This design was run with a modified .lib file in place of the original IHP SG13G2 PDK's. Gate delays, capacitances and power were changed (see the excerpt below), so these are not the results of the original IHP SG13G2. The PDK's .lef, .gds and wire RC files are unchanged.

===== src/rtl/bicintp_cal2d_if.sv =====
// Stream bundle for bicintp_cal2d: per-row input beats in, packed output pixels out.
interface bicintp_cal2d_if #(
  parameter int unsigned CH_NUM = 3,
  parameter int unsigned CH_W   = 8,
  parameter int unsigned COEF_W = 8
);
  logic                     in_vld;
  logic                     in_rdy;
  logic                     in_row0;
  logic                     in_last;
  logic [4*CH_NUM*CH_W-1:0] in_pix;
  logic [4*COEF_W-1:0]      in_wx;
  logic [COEF_W-1:0]        in_wy;
  logic                     out_vld;
  logic                     out_rdy;
  logic [CH_NUM*CH_W-1:0]   out_data;
  logic                     out_last;

  modport master (
    output in_vld, in_row0, in_last, in_pix, in_wx, in_wy, out_rdy,
    input  in_rdy, out_vld, out_data, out_last
  );

  modport slave (
    input  in_vld, in_row0, in_last, in_pix, in_wx, in_wy, out_rdy,
    output in_rdy, out_vld, out_data, out_last
  );
endinterface


===== src/rtl/bicintp_cal2d.sv =====
// 2D 4x4 bicubic pixel engine: horizontal MAC, vertical accumulate, round/clamp.
// Define BICINTP_SAT_CNT_EN to build the saturation event counter on sat_cnt.
module bicintp_cal2d #(
  parameter int unsigned CH_NUM = 3,
  parameter int unsigned CH_W   = 8,
  parameter int unsigned COEF_W = 8,
  parameter int unsigned FRAC   = 6
) (
  input  logic                sys_clk,
  input  logic                sys_rstn,
  bicintp_cal2d_if.slave      bus,
  output logic                sync_err,
  output logic [15:0]         sat_cnt
);
  localparam int unsigned H_W   = CH_W + COEF_W + 3;
  localparam int unsigned ACC_W = CH_W + 2 * COEF_W + 6;
  localparam int unsigned SHIFT = 2 * FRAC;
  localparam logic signed [ACC_W-1:0] RND  = ACC_W'(2 ** (SHIFT - 1));
  localparam logic signed [ACC_W-1:0] MAXV = ACC_W'(2 ** CH_W - 1);

  typedef enum logic [1:0] {R0, R1, R2, R3} row_e;

  row_e r_row, w_row_eff, w_row_nxt;
  logic w_stall, w_acc, w_resync;
  logic r_sync_err;

  // Stage 1 registers
  logic                     r_s1_vld, r_s1_first, r_s1_final, r_s1_last;
  logic signed [COEF_W-1:0] r_s1_wy;
  logic signed [H_W-1:0]    r_s1_h [CH_NUM];
  logic signed [H_W-1:0]    w_h    [CH_NUM];

  // Stage 2 registers
  logic                     r_s2_vld, r_s2_last;
  logic signed [ACC_W-1:0]  r_acc     [CH_NUM];
  logic signed [ACC_W-1:0]  w_prod    [CH_NUM];
  logic signed [ACC_W-1:0]  w_acc_nxt [CH_NUM];

  // Stage 3
  logic signed [ACC_W-1:0]  w_rnd [CH_NUM];
  logic signed [ACC_W-1:0]  w_y   [CH_NUM];
  logic [CH_NUM*CH_W-1:0]   w_out_data;
  logic                     w_sat;
  logic                     r_out_vld, r_out_last;
  logic [CH_NUM*CH_W-1:0]   r_out_data;

  assign w_stall      = r_out_vld && !bus.out_rdy;
  assign bus.in_rdy   = sys_rstn && !w_stall;
  assign w_acc        = bus.in_vld && bus.in_rdy;
  assign bus.out_vld  = r_out_vld;
  assign bus.out_data = r_out_data;
  assign bus.out_last = r_out_last;
  assign sync_err     = r_sync_err;

  // Row sequencer
  always_ff @(posedge sys_clk or negedge sys_rstn) begin
    if (!sys_rstn) begin
      r_row <= R0;
    end else begin
      r_row <= w_row_nxt;
    end
  end

  always_comb begin
    w_row_eff = r_row;
    w_row_nxt = r_row;
    w_resync  = 1'b0;
    // A row-0 marker always restarts the group, dropping any partial sum.
    if (bus.in_row0) begin
      w_row_eff = R0;
    end
    if (w_acc) begin
      w_resync = bus.in_row0 && (r_row != R0);
      case (w_row_eff)
        R0:      w_row_nxt = R1;
        R1:      w_row_nxt = R2;
        R2:      w_row_nxt = R3;
        default: w_row_nxt = R0;
      endcase
    end
  end

  always_ff @(posedge sys_clk or negedge sys_rstn) begin
    if (!sys_rstn) begin
      r_sync_err <= 1'b0;
    end else if (w_resync) begin
      r_sync_err <= 1'b1;
    end
  end

  // Stage 1: horizontal 4-tap MAC per channel
  always_comb begin
    for (int c = 0; c < CH_NUM; c++) begin
      w_h[c] = '0;
      for (int i = 0; i < 4; i++) begin
        w_h[c] = w_h[c]
               + H_W'($signed({1'b0, bus.in_pix[(i*CH_NUM+c)*CH_W +: CH_W]}))
               * H_W'($signed(bus.in_wx[i*COEF_W +: COEF_W]));
      end
    end
  end

  always_ff @(posedge sys_clk or negedge sys_rstn) begin
    if (!sys_rstn) begin
      r_s1_vld   <= 1'b0;
      r_s1_first <= 1'b0;
      r_s1_final <= 1'b0;
      r_s1_last  <= 1'b0;
      r_s1_wy    <= '0;
      for (int c = 0; c < CH_NUM; c++) begin
        r_s1_h[c] <= '0;
      end
    end else if (!w_stall) begin
      r_s1_vld <= w_acc;
      if (w_acc) begin
        r_s1_first <= (w_row_eff == R0);
        r_s1_final <= (w_row_eff == R3);
        r_s1_last  <= bus.in_last;
        r_s1_wy    <= bus.in_wy;
        for (int c = 0; c < CH_NUM; c++) begin
          r_s1_h[c] <= w_h[c];
        end
      end
    end
  end

  // Stage 2: vertical accumulate; r_acc doubles as the stage-3 operand
  always_comb begin
    for (int c = 0; c < CH_NUM; c++) begin
      w_prod[c]    = ACC_W'(r_s1_h[c]) * ACC_W'(r_s1_wy);
      w_acc_nxt[c] = r_s1_first ? w_prod[c] : (r_acc[c] + w_prod[c]);
    end
  end

  always_ff @(posedge sys_clk or negedge sys_rstn) begin
    if (!sys_rstn) begin
      r_s2_vld  <= 1'b0;
      r_s2_last <= 1'b0;
      for (int c = 0; c < CH_NUM; c++) begin
        r_acc[c] <= '0;
      end
    end else if (!w_stall) begin
      r_s2_vld <= r_s1_vld && r_s1_final;
      if (r_s1_vld) begin
        if (r_s1_final) begin
          r_s2_last <= r_s1_last;
        end
        for (int c = 0; c < CH_NUM; c++) begin
          r_acc[c] <= w_acc_nxt[c];
        end
      end
    end
  end

  // Stage 3: round half up, drop 2*FRAC fraction bits, clamp to pixel range
  always_comb begin
    w_sat      = 1'b0;
    w_out_data = '0;
    for (int c = 0; c < CH_NUM; c++) begin
      w_rnd[c] = r_acc[c] + RND;
      w_y[c]   = w_rnd[c] >>> SHIFT;
      if (w_y[c] < 0) begin
        w_sat = 1'b1;
      end else if (w_y[c] > MAXV) begin
        w_out_data[c*CH_W +: CH_W] = '1;
        w_sat = 1'b1;
      end else begin
        w_out_data[c*CH_W +: CH_W] = w_y[c][CH_W-1:0];
      end
    end
  end

  always_ff @(posedge sys_clk or negedge sys_rstn) begin
    if (!sys_rstn) begin
      r_out_vld  <= 1'b0;
      r_out_last <= 1'b0;
      r_out_data <= '0;
    end else if (!w_stall) begin
      r_out_vld <= r_s2_vld;
      if (r_s2_vld) begin
        r_out_data <= w_out_data;
        r_out_last <= r_s2_last;
      end
    end
  end

`ifdef BICINTP_SAT_CNT_EN
  logic        r_out_sat;
  logic [15:0] r_sat_cnt;

  always_ff @(posedge sys_clk or negedge sys_rstn) begin
    if (!sys_rstn) begin
      r_out_sat <= 1'b0;
      r_sat_cnt <= '0;
    end else begin
      if (!w_stall && r_s2_vld) begin
        r_out_sat <= w_sat;
      end
      if (r_out_vld && bus.out_rdy && r_out_sat && (r_sat_cnt != 16'hFFFF)) begin
        r_sat_cnt <= r_sat_cnt + 16'd1;
      end
    end
  end

  assign sat_cnt = r_sat_cnt;
`else
  logic w_unused_sat;
  assign w_unused_sat = w_sat;
  assign sat_cnt      = '0;
`endif

endmodule


===== src/flat_wrapper.sv =====
// flat-port wrapper written by rule: the top's interface ports become plain ports
module bicintp_cal2d_flat 
#(
  parameter int unsigned CH_NUM = 3,
  parameter int unsigned CH_W   = 8,
  parameter int unsigned COEF_W = 8,
  parameter int unsigned FRAC   = 6
)
  (sys_clk, sys_rstn, sync_err, sat_cnt, bus_in_vld, bus_in_row0, bus_in_last, bus_in_pix, bus_in_wx, bus_in_wy, bus_out_rdy, bus_in_rdy, bus_out_vld, bus_out_data, bus_out_last);
  bicintp_cal2d_if #(.CH_NUM(CH_NUM), .CH_W(CH_W), .COEF_W(COEF_W)) bus_i ();
  input  logic sys_clk;
  input  logic sys_rstn;
  output logic sync_err;
  output logic [15:0] sat_cnt;
  input wire logic [$bits(bus_i.in_vld)-1:0] bus_in_vld;
  input wire logic [$bits(bus_i.in_row0)-1:0] bus_in_row0;
  input wire logic [$bits(bus_i.in_last)-1:0] bus_in_last;
  input wire logic [$bits(bus_i.in_pix)-1:0] bus_in_pix;
  input wire logic [$bits(bus_i.in_wx)-1:0] bus_in_wx;
  input wire logic [$bits(bus_i.in_wy)-1:0] bus_in_wy;
  input wire logic [$bits(bus_i.out_rdy)-1:0] bus_out_rdy;
  output wire logic [$bits(bus_i.in_rdy)-1:0] bus_in_rdy;
  output wire logic [$bits(bus_i.out_vld)-1:0] bus_out_vld;
  output wire logic [$bits(bus_i.out_data)-1:0] bus_out_data;
  output wire logic [$bits(bus_i.out_last)-1:0] bus_out_last;
  assign bus_i.in_vld = bus_in_vld;
  assign bus_i.in_row0 = bus_in_row0;
  assign bus_i.in_last = bus_in_last;
  assign bus_i.in_pix = bus_in_pix;
  assign bus_i.in_wx = bus_in_wx;
  assign bus_i.in_wy = bus_in_wy;
  assign bus_i.out_rdy = bus_out_rdy;
  assign bus_in_rdy = bus_i.in_rdy;
  assign bus_out_vld = bus_i.out_vld;
  assign bus_out_data = bus_i.out_data;
  assign bus_out_last = bus_i.out_last;
  bicintp_cal2d #(.CH_NUM(CH_NUM), .CH_W(CH_W), .COEF_W(COEF_W), .FRAC(FRAC)) u_core (.sys_clk(sys_clk), .sys_rstn(sys_rstn), .bus(bus_i), .sync_err(sync_err), .sat_cnt(sat_cnt));
endmodule

===== config.mk =====
export PLATFORM = ihp-sg13g2
export DESIGN_NAME = bicintp_cal2d_flat
export DESIGN_NICKNAME = d
export VERILOG_FILES = /design/src/rtl/bicintp_cal2d_if.sv /design/src/rtl/bicintp_cal2d.sv /design/src/flat_wrapper.sv
export SDC_FILE = /design/constraint.sdc
export NUM_CORES = 2
export LEC_CHECK = 0
export CAP_MARGIN = 0
export CELL_PAD_IN_SITES_DETAIL_PLACEMENT = 0
export CELL_PAD_IN_SITES_GLOBAL_PLACEMENT = 1
export CORE_UTILIZATION = 46
export CTS_CLUSTER_DIAMETER = 150
export DETAILED_ROUTE_END_ITERATION = 10
export DONT_BUFFER_PORTS = 1
export LIB_FILES = /design/modified/sg13g2_stdcell_typ_1p20V_25C.lib
export PLACE_DENSITY = 0.8
export SLEW_MARGIN = 20
export SYNTH_ARGS = -nofsm -noshare
export SYNTH_HDL_FRONTEND = slang
export SYNTH_SLANG_ARGS = --single-unit

===== constraint.sdc =====
create_clock -name sys_clk -period 4.65 [get_ports sys_clk]
set_clock_uncertainty 0.1 [all_clocks]
set_input_delay 0.465 -clock sys_clk [delete_from_list [all_inputs] [get_ports sys_clk]]
set_output_delay 0.465 -clock sys_clk [all_outputs]
set_load 0.01 [all_outputs]

===== ihp-sg13g2_excerpts/config.mk =====
# Excerpt of ihp-sg13g2/config.mk
# A value set with ?= is a default, which the design's own settings replace.
export DONT_USE_CELLS += \
sg13g2_lgcp_1 \
sg13g2_sighold \
sg13g2_slgcp_1 \
sg13g2_dfrbp_2
export CORE_MARGIN ?= 17.5
export PLACE_DENSITY ?= 0.65
export MIN_ROUTING_LAYER    ?= Metal2
export MAX_ROUTING_LAYER    ?= Metal5

===== ihp-sg13g2_excerpts/tech.lef =====
# Excerpt of ihp-sg13g2/lef/sg13g2_tech.lef
LAYER Metal1
  TYPE ROUTING ;
  DIRECTION HORIZONTAL ;
  PITCH 0.42 ;
  WIDTH 0.16 ;
END Metal1
LAYER Metal2
  TYPE ROUTING ;
  DIRECTION VERTICAL ;
  PITCH 0.48 ;
  WIDTH 0.20 ;
END Metal2
LAYER Metal3
  TYPE ROUTING ;
  DIRECTION HORIZONTAL ;
  PITCH 0.42 ;
  WIDTH 0.20 ;
END Metal3
LAYER Metal4
  TYPE ROUTING ;
  DIRECTION VERTICAL ;
  PITCH 0.48 ;
  WIDTH 0.20 ;
END Metal4
LAYER Metal5
  TYPE ROUTING ;
  DIRECTION HORIZONTAL ;
  PITCH 0.42 ;
  WIDTH 0.20 ;
END Metal5
# Excerpt of ihp-sg13g2/lef/sg13g2_stdcell.lef
SITE CoreSite
  CLASS CORE ;
  SIZE 0.48 BY 3.78 ;
END CoreSite

===== ihp-sg13g2_excerpts/setRC.tcl =====
# Excerpt of ihp-sg13g2/setRC.tcl
# Resistance in kohm and capacitance in pF, per um of wire. Final timing uses extracted values instead.
set_layer_rc -layer Metal2 -resistance 2.53519E-03 -capacitance 1.69121E-04
set_layer_rc -layer Metal3 -resistance 1.54329E-03 -capacitance 1.82832E-04
set_layer_rc -layer Metal4 -resistance 6.31424E-04 -capacitance 1.66454E-04
set_layer_rc -layer Metal5 -resistance 6.84051E-04 -capacitance 8.57431E-05
set_wire_rc -signal -resistance 2.07259E-03 -capacitance 1.73072E-04
set_wire_rc -clock -resistance 2.48603E-03 -capacitance 1.44812E-04

===== ihp-sg13g2_excerpts/modified/cells.lib =====
/* modified .lib (not the original values) */
/* An excerpt, not the whole library; the values are the modified ones that the flow read. Cells:
   for some kinds of gate, the type with the most instances after synthesis. It also covers part of
   the worst setup path after layout. Delay tables are given for some arcs of that path, cut to the
   rows and columns near its slews and loads. Where several tables fit an arc's edges, the slowest
   sets its delay; tables that set no delay on this path are left out. Further tables are examples,
   with their first few index points only. Everything else is left out. */
/* /design/modified/sg13g2_stdcell_typ_1p20V_25C.lib (modified) */
library (sg13g2_stdcell_typ_1p20V_25C) {
  delay_model : table_lookup;
  capacitive_load_unit (1,pf);
  leakage_power_unit : "1pW";
  time_unit : "1ns";
  voltage_unit : "1V";
  nom_voltage : 1.2;
  power_lut_template (POWER_7x7ds1) {
    variable_1 : input_transition_time;
    variable_2 : total_output_net_capacitance;
  }
  lu_table_template (TIMING_DELAY_7x7ds1) {
    variable_1 : input_net_transition;
    variable_2 : total_output_net_capacitance;
  }
  cell (sg13g2_a21oi_1) {
    area : 9.072;
    cell_leakage_power : 83.5682;
    pin (Y) {
      direction : "output";
      function : "!((A1*A2)+B1)";
    }
    pin (A1) {
      direction : "input";
      capacitance : 0.00403865;
    }
    pin (A2) {
      direction : "input";
      capacitance : 0.00408632;
    }
    pin (B1) {
      direction : "input";
      capacitance : 0.00385691;
    }
  }
  cell (sg13g2_a22oi_1) {
    area : 10.8486;
    pin (Y) {
      direction : "output";
      function : "!((A1*A2)+(B1*B2))";
      timing () {
        related_pin : "B1";
        timing_sense : negative_unate;
        timing_type : combinational;
        when : "(A1 * !A2)";
        cell_rise (TIMING_DELAY_7x7ds1) {
          index_1 ("0.0186, 0.0966");
          index_2 ("0.001, 0.0234");
          values ( \
            "0.0507409, 0.168464", \
            "0.0779583, 0.200452" \
          );
        }
      }
    }
    pin (A1) {
      direction : "input";
      capacitance : 0.00415884;
    }
    pin (A2) {
      direction : "input";
      capacitance : 0.00414822;
    }
    pin (B1) {
      direction : "input";
      capacitance : 0.00407075;
    }
    pin (B2) {
      direction : "input";
      capacitance : 0.00404062;
    }
  }
  cell (sg13g2_and2_1) {
    area : 9.072;
    cell_leakage_power : 123.849;
    pin (X) {
      direction : "output";
      function : "(A*B)";
      timing () {
        related_pin : "A";
        timing_sense : positive_unate;
        timing_type : combinational;
        cell_rise (TIMING_DELAY_7x7ds1) {
          index_1 ("0.0186, 0.0966, 0.174");
          index_2 ("0.001, 0.0234");
          values ( \
            "0.0669605, 0.136433", \
            "0.0994721, 0.169927", \
            "0.120807, 0.192097" \
          );
        }
      }
    }
    pin (A) {
      direction : "input";
      capacitance : 0.00246628;
    }
    pin (B) {
      direction : "input";
      capacitance : 0.00246004;
    }
  }
  cell (sg13g2_buf_1) {
    area : 7.2576;
    cell_leakage_power : 60.6744;
    pin (X) {
      direction : "output";
      function : "A";
    }
    pin (A) {
      direction : "input";
      capacitance : 0.00269343;
    }
  }
  cell (sg13g2_buf_8) {
    area : 23.5872;
    pin (X) {
      direction : "output";
      function : "A";
      timing () {
        related_pin : "A";
        timing_sense : positive_unate;
        timing_type : combinational;
        cell_fall (TIMING_DELAY_7x7ds1) {
          index_1 ("0.0186, 0.0966");
          index_2 ("0.001, 0.1872");
          values ( \
            "0.0453894, 0.0925805", \
            "0.0721426, 0.120205" \
          );
        }
      }
    }
    pin (A) {
      direction : "input";
      capacitance : 0.0101933;
    }
  }
  cell (sg13g2_dfrbpq_1) {
    area : 48.9888;
    cell_leakage_power : 433.939;
    pin (Q) {
      direction : "output";
      function : "IQ";
    }
    pin (CLK) {
      direction : "input";
      capacitance : 0.00276968;
    }
    pin (D) {
      direction : "input";
      capacitance : 0.00141962;
    }
    pin (RESET_B) {
      direction : "input";
      capacitance : 0.00508666;
    }
    ff (IQ,IQN) {
      clear : "RESET_B'";
      clocked_on : "CLK";
      next_state : "D";
    }
  }
  cell (sg13g2_dfrbpq_2) {
    area : 50.8032;
    pin (Q) {
      direction : "output";
      function : "IQ";
      timing () {
        related_pin : "CLK";
        timing_sense : non_unate;
        timing_type : rising_edge;
        cell_fall (TIMING_DELAY_7x7ds1) {
          index_1 ("0.0186, 0.0966, 0.174");
          index_2 ("0.001, 0.0468, 0.078");
          values ( \
            "0.126765, 0.174168, 0.200813", \
            "0.155323, 0.202672, 0.229346", \
            "0.174563, 0.221908, 0.248585" \
          );
        }
      }
    }
    pin (CLK) {
      direction : "input";
      capacitance : 0.00277906;
    }
    pin (D) {
      direction : "input";
      capacitance : 0.00142328;
    }
    pin (RESET_B) {
      direction : "input";
      capacitance : 0.00513072;
    }
    ff (IQ,IQN) {
      clear : "RESET_B'";
      clocked_on : "CLK";
      next_state : "D";
    }
  }
  cell (sg13g2_inv_1) {
    area : 5.4432;
    cell_leakage_power : 30.8716;
    pin (Y) {
      direction : "output";
      function : "!(A)";
      timing () {
        related_pin : "A";
        timing_sense : negative_unate;
        timing_type : combinational;
        cell_rise (TIMING_DELAY_7x7ds1) {
          index_1 ("0.0186, 0.0966, 0.174");
          index_2 ("0.001, 0.0234, 0.039");
          values ( \
            "0.0164518, 0.0679175, 0.10251", \
            "0.0318667, 0.101903, 0.137874", \
            "0.0395674, 0.128824, 0.16899" \
          );
        }
      }
    }
    pin (A) {
      direction : "input";
      capacitance : 0.00263805;
    }
  }
  cell (sg13g2_mux2_1) {
    area : 18.144;
    cell_leakage_power : 157.657;
    pin (X) {
      direction : "output";
      function : "(!S*A0)+(S*A1)";
      timing () {
        related_pin : "S";
        timing_sense : negative_unate;
        timing_type : combinational;
        when : "(A0 * !A1)";
        cell_fall (TIMING_DELAY_7x7ds1) {
          index_1 ("0.0186, 0.0966, 0.174");
          index_2 ("0.001, 0.0234, 0.039");
          values ( \
            "0.103955, 0.153513, 0.180608", \
            "0.128994, 0.178498, 0.205684", \
            "0.14495, 0.194365, 0.221663" \
          );
        }
      }
    }
    pin (A0) {
      direction : "input";
      capacitance : 0.00369813;
    }
    pin (A1) {
      direction : "input";
      capacitance : 0.00383653;
    }
    pin (S) {
      direction : "input";
      capacitance : 0.00671691;
    }
  }
  cell (sg13g2_nand2_1) {
    area : 7.2576;
    cell_leakage_power : 56.0595;
    pin (Y) {
      direction : "output";
      function : "!(A*B)";
      internal_power () {
        related_pin : "B";
        rise_power (POWER_7x7ds1) {
          index_1 ("0.0186, 0.0966, 0.174");
          index_2 ("0.001, 0.0234");
          values ( \
            "0.00220587, 0.00237271", \
            "0.00203336, 0.00221878", \
            "0.00216492, 0.00214904" \
          );
        }
      }
    }
    pin (A) {
      direction : "input";
      capacitance : 0.00375171;
    }
    pin (B) {
      direction : "input";
      capacitance : 0.00387156;
    }
  }
  cell (sg13g2_nand3b_1) {
    area : 12.7008;
    pin (Y) {
      direction : "output";
      function : "!(!A_N*B*C)";
      timing () {
        related_pin : "A_N";
        timing_sense : positive_unate;
        timing_type : combinational;
        cell_fall (TIMING_DELAY_7x7ds1) {
          index_1 ("0.0186, 0.0966");
          index_2 ("0.001, 0.0234, 0.039");
          values ( \
            "0.058634, 0.164824, 0.236681", \
            "0.0829359, 0.18914, 0.261203" \
          );
        }
      }
    }
    pin (A_N) {
      direction : "input";
      capacitance : 0.00288933;
    }
    pin (B) {
      direction : "input";
      capacitance : 0.00386502;
    }
    pin (C) {
      direction : "input";
      capacitance : 0.00388679;
    }
  }
  cell (sg13g2_nor2_1) {
    area : 7.2576;
    cell_leakage_power : 72.9727;
    pin (Y) {
      direction : "output";
      function : "!(A+B)";
    }
    pin (A) {
      direction : "input";
      capacitance : 0.0035576;
    }
    pin (B) {
      direction : "input";
      capacitance : 0.0034153;
    }
  }
  cell (sg13g2_nor3_1) {
    area : 9.072;
    pin (Y) {
      direction : "output";
      function : "!(A+B+C)";
      timing () {
        related_pin : "B";
        timing_sense : negative_unate;
        timing_type : combinational;
        cell_fall (TIMING_DELAY_7x7ds1) {
          index_1 ("0.0186, 0.0966, 0.174");
          index_2 ("0.001, 0.0234");
          values ( \
            "0.028181, 0.079115", \
            "0.0571962, 0.127117", \
            "0.0735276, 0.163466" \
          );
        }
      }
    }
    pin (A) {
      direction : "input";
      capacitance : 0.00352285;
    }
    pin (B) {
      direction : "input";
      capacitance : 0.00353604;
    }
    pin (C) {
      direction : "input";
      capacitance : 0.00339155;
    }
  }
  cell (sg13g2_o21ai_1) {
    area : 9.072;
    cell_leakage_power : 63.32;
    pin (Y) {
      direction : "output";
      function : "!((A1+A2)*B1)";
      timing () {
        related_pin : "A2";
        timing_sense : negative_unate;
        timing_type : combinational;
        cell_fall (TIMING_DELAY_7x7ds1) {
          index_1 ("0.0966, 0.174, 0.3294");
          index_2 ("0.001, 0.0234, 0.039");
          values ( \
            "0.0475499, 0.128243, 0.177655", \
            "0.0572062, 0.150216, 0.20197", \
            "0.0686294, 0.185599, 0.243585" \
          );
        }
      }
      internal_power () {
        related_pin : "B1";
        rise_power (POWER_7x7ds1) {
          index_1 ("0.0186, 0.0966");
          index_2 ("0.001, 0.0234, 0.039");
          values ( \
            "0.00253743, 0.0033069, 0.00329548", \
            "0.00230764, 0.00295326, 0.00301165" \
          );
        }
      }
    }
    pin (A1) {
      direction : "input";
      capacitance : 0.00411329;
    }
    pin (A2) {
      direction : "input";
      capacitance : 0.00407553;
    }
    pin (B1) {
      direction : "input";
      capacitance : 0.00391575;
    }
  }
  cell (sg13g2_or2_1) {
    area : 9.072;
    cell_leakage_power : 80.4265;
    pin (X) {
      direction : "output";
      function : "(A+B)";
      timing () {
        related_pin : "A";
        timing_sense : positive_unate;
        timing_type : combinational;
        cell_fall (TIMING_DELAY_7x7ds1) {
          index_1 ("0.0186, 0.0966");
          index_2 ("0.001, 0.0234");
          values ( \
            "0.102001, 0.173114", \
            "0.134297, 0.206314" \
          );
        }
      }
    }
    pin (A) {
      direction : "input";
      capacitance : 0.00271563;
    }
    pin (B) {
      direction : "input";
      capacitance : 0.00252683;
    }
  }
  cell (sg13g2_tielo) {
    area : 7.2576;
    cell_leakage_power : 40.4936;
    pin (L_LO) {
      direction : "output";
      function : "0";
    }
  }
  cell (sg13g2_xnor2_1) {
    area : 14.5152;
    cell_leakage_power : 132.442;
    pin (Y) {
      direction : "output";
      function : "!(A^B)";
      timing () {
        related_pin : "B";
        timing_sense : non_unate;
        timing_type : combinational;
        cell_fall (TIMING_DELAY_7x7ds1) {
          index_1 ("0.0186, 0.0966, 0.174");
          index_2 ("0.001, 0.0234");
          values ( \
            "0.0292035, 0.0959329", \
            "0.0472714, 0.121497", \
            "0.058326, 0.143277" \
          );
        }
      }
      internal_power () {
        related_pin : "B";
        rise_power (POWER_7x7ds1) {
          index_1 ("0.0186, 0.0966, 0.174");
          index_2 ("0.001, 0.0234, 0.039");
          values ( \
            "0.0101024, 0.0100604, 0.00983124", \
            "0.00967419, 0.0098744, 0.00982575", \
            "0.00968127, 0.00989211, 0.00982227" \
          );
        }
      }
    }
    pin (A) {
      direction : "input";
      capacitance : 0.00747698;
    }
    pin (B) {
      direction : "input";
      capacitance : 0.00676745;
    }
  }
}

The following results are with the modified .lib, not the original.
; ---- Word level (Yosys, flattened, before mapping)
; Cells that the tools add are included.
[word_totals]
elab_cells = 83
reg_bits = 190
out_inout_bits = 44
in_bits = 142
[classes]
n_addsub = 15
bitwise_logic = 1
n_reduce_logical = 13
n_mux = 12
n_lt_le_gt_ge = 6
multipliers = 15
eq_ne = 3
[ops]
columns = operator, count
row1 = $mul A9 B8 Y17, 12
row2 = $add A19 B19 Y19, 9
row3 = $add A30 B13 Y30 const B, 3
row4 = $add A30 B30 Y30, 3
row5 = $mux W30, 3
row6 = $mul A19 B8 Y27, 3
row7 = $gt A18 B9 Y1 const B, 3
row8 = $lt A18 B1 Y1 const B, 3
row9 = $mux W8, 6
row10 = $pmux W2 S3, 1
row11 = $reduce_and A2 Y1, 3
row12 = $logic_and A1 B1 Y1, 5
row13 = $eq A2 B2 Y1 const B, 2
row14 = $reduce_and A3 Y1, 1
row15 = $eq A2 B1 Y1 const B, 1
row16 = $logic_not A1 Y1, 2
row17 = $logic_not A2 Y1, 1
row18 = $mux W2, 1
row19 = $reduce_bool A2 Y1, 1
row20 = $mux W1, 1
row21 = $not A1 Y1, 1

; ---- Longest topological paths before layout
[logic_depth]
depth_word = 6
mapped_depth = 49
mapped_depth_nobuf = 32

; ---- Worst setup path after synthesis
; OpenSTA, ideal clock, no wires.
[synth_path]
path_kind = reg-to-reg
start = register u_core.r_s1_h[21] (netlist bit)
end = register u_core.r_acc[58] (netlist bit)
t_arrival_ns = 4.187
path_slack_ns = 0.260
n_path_buf = 11
path_stages_with_launch = 43
setup_ns = 0.103
synth_period_minus_slack_ns = 4.390
t_required_ns = 4.447
cell_sequence = dfrbpq_1 -> buf_8 -> a22oi_1 -> and3_1 -> nor4_2 -> and3_1 -> buf_2 -> or2_1 -> buf_2 -> xnor2_1 -> xor2_1 -> or3_1 -> buf_2 -> nand3_1 -> a21oi_2 -> a221oi_1 -> buf_4 -> o21ai_1 -> (+7 left out) -> nand2_1 -> a21oi_1 -> a221oi_1 -> or3_2 -> buf_8 -> a21oi_2 -> or2_1 -> buf_4 -> nand3_1 -> a21o_2 -> buf_8 -> a221oi_1 -> nor4_2 -> buf_4 -> or3_1 -> o21ai_1 -> mux2_1 -> a221oi_1
[synth_between]
elab_chain_len = 3
[synth_lines]
columns = item, line
row1 = "start, declared", bicintp_cal2d.sv:30  ; logic signed [H_W-1:0] r_s1_h [CH_NUM];
row2 = "start signal, assigned by index", bicintp_cal2d.sv:121  ; r_s1_h[c] <= w_h[c];
row3 = $mul A19 B8 Y27 *, bicintp_cal2d.sv:130  ; w_prod[c] = ACC_W'(r_s1_h[c]) * ACC_W'(r_s1_wy);
row4 = $add A30 B30 Y30, bicintp_cal2d.sv:131  ; w_acc_nxt[c] = r_s1_first ? w_prod[c] : (r_acc[c] + w_prod[c]);
row5 = $mux W30 *, bicintp_cal2d.sv:131
row6 = "end signal, assigned by index", bicintp_cal2d.sv:149  ; r_acc[c] <= w_acc_nxt[c];
row7 = "end, declared", bicintp_cal2d.sv:35  ; logic signed [ACC_W-1:0] r_acc [CH_NUM];
; Every way passes the cells marked *; elsewhere a longest branch is shown, timed or not.
; A chain may end at the register's enable or synchronous reset.

; ---- Worst setup path in the final report
[layout_path]
start = register u_core.r_s1_h[20] (netlist bit)
end = register u_core.r_acc[43] (netlist bit)
; The elaborated chain is that of the path after synthesis.

; ---- Use of the excerpt's cells after synthesis
[synth_cell_usage]
columns = cell, count, area_um2
row1 = nand2_1, 1928, 13992.7
row2 = xnor2_1, 1472, 21366.4
row3 = o21ai_1, 1297, 11766.4
row4 = buf_1, 937, 6800.4
row5 = nor2_1, 919, 6669.7
row6 = a21oi_1, 746, 6767.7
row7 = inv_1, 399, 2171.8
row8 = and2_1, 366, 3320.4
row9 = a22oi_1, 328, 3558.3
row10 = or2_1, 291, 2640.0
row11 = nor3_1, 200, 1814.4
row12 = dfrbpq_1, 187, 9160.9
row13 = mux2_1, 113, 2050.3
row14 = nand3b_1, 56, 711.2
row15 = buf_8, 48, 1132.2
row16 = tielo, 1, 7.3
row17 = types not in the excerpt (28), 2451, 28792.7
row18 = total, 11739, 122722.7

; ---- Cell delays on the worst setup path of the routed design
; Extracted parasitics: loads include the wires, and delays are computed at the effective capacitance, not at the whole load.
[layout_launch]
path_kind = reg-to-reg
launch_clk_at_ns = 0.2231
[layout_path_arcs]
columns = cell, arc, edge_in_out, input_wire_delay_ns, in_slew_ns, load_cap_pF, cell_delay_ns, out_arrival_ns
row1 = dfrbpq_2, CLK -> Q, rise -> fall, 0.0000, 0.0159, 0.0434, 0.1693, 0.3924
row2 = buf_8, A -> X, fall -> fall, 0.0004, 0.0602, 0.0526, 0.0726, 0.4654
row3 = buf_8, A -> X, fall -> fall, 0.0005, 0.0252, 0.0336, 0.0558, 0.5217
row4 = nand3b_1, A_N -> Y, fall -> fall, 0.0005, 0.0198, 0.0108, 0.1054, 0.6275
row5 = a22oi_1, A2 -> Y, fall -> rise, 0.0001, 0.0876, 0.0123, 0.1382, 0.7658
row6 = xnor2_1, A -> Y, rise -> rise, 0.0002, 0.1222, 0.0097, 0.0994, 0.8654
row7 = buf_1, A -> X, rise -> rise, 0.0001, 0.0828, 0.0078, 0.0698, 0.9353
row8 = xnor2_1, B -> Y, rise -> fall, 0.0001, 0.0303, 0.0096, 0.0580, 0.9934
row9 = or2_1, A -> X, fall -> fall, 0.0001, 0.0534, 0.0083, 0.1397, 1.1332
row10 = a21oi_2, A1 -> Y, fall -> rise, 0.0000, 0.0465, 0.0262, 0.1137, 1.2469
row11 = o21ai_1, A2 -> Y, rise -> fall, 0.0002, 0.1164, 0.0093, 0.0811, 1.3282
row12 = a22oi_1, B1 -> Y, fall -> rise, 0.0001, 0.0634, 0.0188, 0.1618, 1.4902
row13 = (+41 left out), n/a, n/a, n/a, n/a, n/a, n/a, n/a
row14 = buf_1, A -> X, rise -> rise, 0.0002, 0.0327, 0.0046, 0.0478, 4.1077
row15 = buf_1, A -> X, rise -> rise, 0.0000, 0.0207, 0.0080, 0.0511, 4.1588
row16 = buf_1, A -> X, rise -> rise, 0.0001, 0.0296, 0.0072, 0.0523, 4.2112
row17 = buf_1, A -> X, rise -> rise, 0.0001, 0.0278, 0.0052, 0.0474, 4.2587
row18 = buf_1, A -> X, rise -> rise, 0.0000, 0.0220, 0.0056, 0.0464, 4.3052
row19 = buf_1, A -> X, rise -> rise, 0.0001, 0.0229, 0.0114, 0.0589, 4.3642
row20 = buf_1, A -> X, rise -> rise, 0.0002, 0.0393, 0.0099, 0.0609, 4.4253
row21 = buf_1, A -> X, rise -> rise, 0.0002, 0.0354, 0.0073, 0.0543, 4.4797
row22 = a21o_1, A2 -> X, rise -> rise, 0.0001, 0.0281, 0.0157, 0.1200, 4.5998
row23 = mux2_1, S -> X, rise -> fall, 0.0003, 0.0680, 0.0077, 0.1346, 4.7347
row24 = nor3_2, C -> Y, fall -> rise, 0.0001, 0.0359, 0.0043, 0.0684, 4.8032
row25 = nor3_1, B -> Y, rise -> fall, 0.0000, 0.0727, 0.0017, 0.0503, 4.8534
[layout_path_end]
t_arrival_ns = 4.8534
t_required_ns = 4.6942
path_slack_ns = -0.1593

The following results are with the modified .lib, not the original.
==> impl_metrics.yaml <==
layout:
  area_growth_syn_to_layout_pct: -0.508
  num-nets-final: 11600
  layout-drive-gt1-share_pct: 3.49
  seqCellArea_sq_um: 9180
  multi_input_area_sq_um: 102000
  final_cells: 11500
  n_fill_cell: 17000
  finish.utilization_pct: 46.0
  num_antenna_cells: 0
sta:
  finalCriticalPeriod_ps: 4810
  relSlewSlack_pct: 74.6
  tightest_slew_ps: 636
  drv_fanout: 1
  slew_violations: 0
  setup_ws_ps: -159
  rsz0062_at_grt: "yes"
  min_period_over_period_pct: 103
  timing.setup.tns_ps: -159
  setup-violations-final: 1
  max_freq_mhz: 208
  hold_viol: 0
setup_path:
  slowest_delay_ps: 170
  critPathArrivalTime_ps: 4850
  reg2reg_depth: 64
  r2r_setup_slack_ps: -160
  cpMostUsedCell: "buf_1"
  worst-setup-path-type: "register to register"
  start_kind: "register"
  startpoint: "u_core.r_s1_h[20]$_DFFE_PN0P_"
  crit_path_top_delay_cell: "dfrbpq_2"
  setup.worst_path.end: "u_core.r_acc[43]$_DFFE_PN0P_"
  cp_max_fo: 8
  timing.rr.end: "u_core.r_acc[43]$_DFFE_PN0P_"
  required_ps: 4690
  cp-end-kind: "register"
  r2r_start: "u_core.r_s1_h[20]$_DFFE_PN0P_"
synthesis:
  synthTopCellsByCount: "1928 x nand2_1, 1472 x xnor2_1, 1297 x o21ai_1, 937 x buf_1, 919 x nor2_1"
  syn_area_per_cell_sq_um: 10.5
  yosysMostFrequentCell: "nand2_1"
  syn_area_sq_um: 123000
  synthFlopType: "dfrbpq_1"
  ys_types: 44
  syn_inst: 11700
  synth_largest_area_cell: "xnor2_1"
  synth-seq-cells: 187
  ys_seq_area_share_pct: 7.46
  synth_top_cell_area_share_pct: 17.4
  yosys_warnings: 1
  netlist_top_cells_area: "xnor2_1 17%, nand2_1 11%, o21ai_1 9.6%, dfrbpq_1 7.5%, xor2_1 6.6%"
drt:
  drt-pass1-iter-count: 5
  avgRoutedWirePerCell_microns: 25.4
  drcViolationCount: 0
  wl_microns: 291000
  vias_per_cell: 6.53
  vias: 74900
  drt-initial-drc-count: 5022
  ant_nets: 0
clock_network:
  clk_latency_ps: 230
  clk_path_buf_depth: 3
  cts.clk_slew.worst_paths_ps: 20
  htreeDepth: 5
  cts_hold_repair.buffers: 0
  cts_sinks: 187
  numCtsBuffers: 49
  cts_root_buffer: "buf_16"
  cts_tree: "built"
placement:
  hpwl_microns: 229000
  numPortBuffers: 0
  gp_congestion: 0.494
  dp.cells: 11200
status:
  failed_checks: "max-fanout violations, negative setup slack"
  status: "finished with violations"
die:
  nWellTaps: 0
  initial_core_util_pct: 46.3
  die_x_microns: 552
  core_area_sq_um: 265000
  die_h_microns: 552
  rows: 136
  pin_count: 186
  die-area_sq_um: 304000
grt:
  grt_start_max_net_pins: 189
  grt_pass1_vias: 67800
  grt_pass1_wl_microns: 440000
  grt.overflow.total: 0
  grt.total_usage_pct: 11.6
  antenna_found_initial: 5
run:
  cap_violations: 0
worst_hold_path:
  hold_path.class: "register to register"
==> worst min-delay path by stage <==
stage | from | end | slack (ps) | cells after the start
final | u_core.r_acc[69]$_DFFE_PN0P_ | u_core.r_acc[69]$_DFFE_PN0P_ | 120 | 2
after global routing | u_core.r_acc[69]$_DFFE_PN0P_ | u_core.r_acc[69]$_DFFE_PN0P_ | 130 | 2
after CTS | u_core.r_acc[69]$_DFFE_PN0P_ | u_core.r_acc[69]$_DFFE_PN0P_ | 120 | 2
after detailed placement | u_core.r_acc[69]$_DFFE_PN0P_ | u_core.r_acc[69]$_DFFE_PN0P_ | 120 | 2
after global placement | u_core.r_acc[70]$_DFFE_PN0P_ | u_core.r_acc[70]$_DFFE_PN0P_ | 110 | 2
after floorplan | u_core.r_s1_final$_DFFE_PN0P_ | u_core.r_s1_final$_DFFE_PN0P_ | 100 | 2
==> flip-flops by register name (all words and copies together) (netlist names), 2 cells and up <==
register	cells
u_core.bus.out_data	24
u_core.r_s1_h	54
u_core.r_row	2
u_core.r_acc	90
u_core.r_s1_wy	8
==> logic make-up after synthesis <==
| logic type | share of synthesized area (%) |
|---|---|
| simple gates | 33.7 |
| xor+xnor | 24.0 |
| mux | 1.67 |
| other cells | 0.00591 |
| flops | 7.46 |
| buf+inv | 10.1 |
| compound gates | 23.1 |
==> cell usage in the layout (no fill, tap or decap), types with 49 or more instances in the layout <==
cell type / instances
buf_2: 122
or2_1: 290
nand2b_1: 442
nand3b_1: 56
buf_16: 49
xor2_1: 554
dfrbpq_1: 178
inv_1: 399
nor3_1: 185
a22oi_1: 328
mux2_1: 112
a21oi_1: 723
a221oi_1: 152
and2_1: 359
a21o_1: 272
and3_1: 49
a21oi_2: 57
o21ai_1: 1297
nor2_1: 905
xnor2_1: 1472
buf_1: 666
nand2_1: 1916
nand4_1: 125
nand3_1: 282
nor2b_1: 204
==> timing repair <==
item,4_1_cts,5_1_grt
setup buffers,24,234
pin swaps,23,192
endpoints found under the setup margin,14,26
resized for setup,10,176
hold endpoints to repair,0,0
==> through the flow <==
step	instance area, sq um	hold slack (ps)	worst slack (ps)
3_5_place_dp	117000	122	-259
6_report	122000	122	-159
4_1_cts	120000	124	-33.7
2_1_floorplan	123000	102	260
5_1_grt	122000	128	-407
3_3_place_gp	117000	111	-130
==> metal layers <==
layer / wire (microns) / vias up / GRT usage (%)
Metal1: - / 38000 / -
Metal2: 146000 / 33900 / 28.3
Metal3: 122000 / 2890 / 18.0
Metal4: 23600 / 40 / 1.28
Metal5: 163 / - / 0
==> cell type report <==
cell class	count	share of cell area [%]
repair buffers	832	5.57
inverters	406	1.83
tie cells	16	0.0951
clock buffers	54	1.86
multi-input cells	9969	83.1
flip-flops and latches	187	7.52
==> critical path: cells and delay by family, from the launching register on <==
kind | cells | cell delay (ps)
AOI/OAI and AO/OA | 10 | 1190
xor gates and xnor gates | 2 | 160
buffers and inverters | 45 | 2420
DFF | 1 | 170
muxes | 1 | 130
and+or+nand+nor | 6 | 550
Power is left out: the tool's default activity adds up to more than one toggle a clock period on the data nets, which glitch-free logic cannot reach.
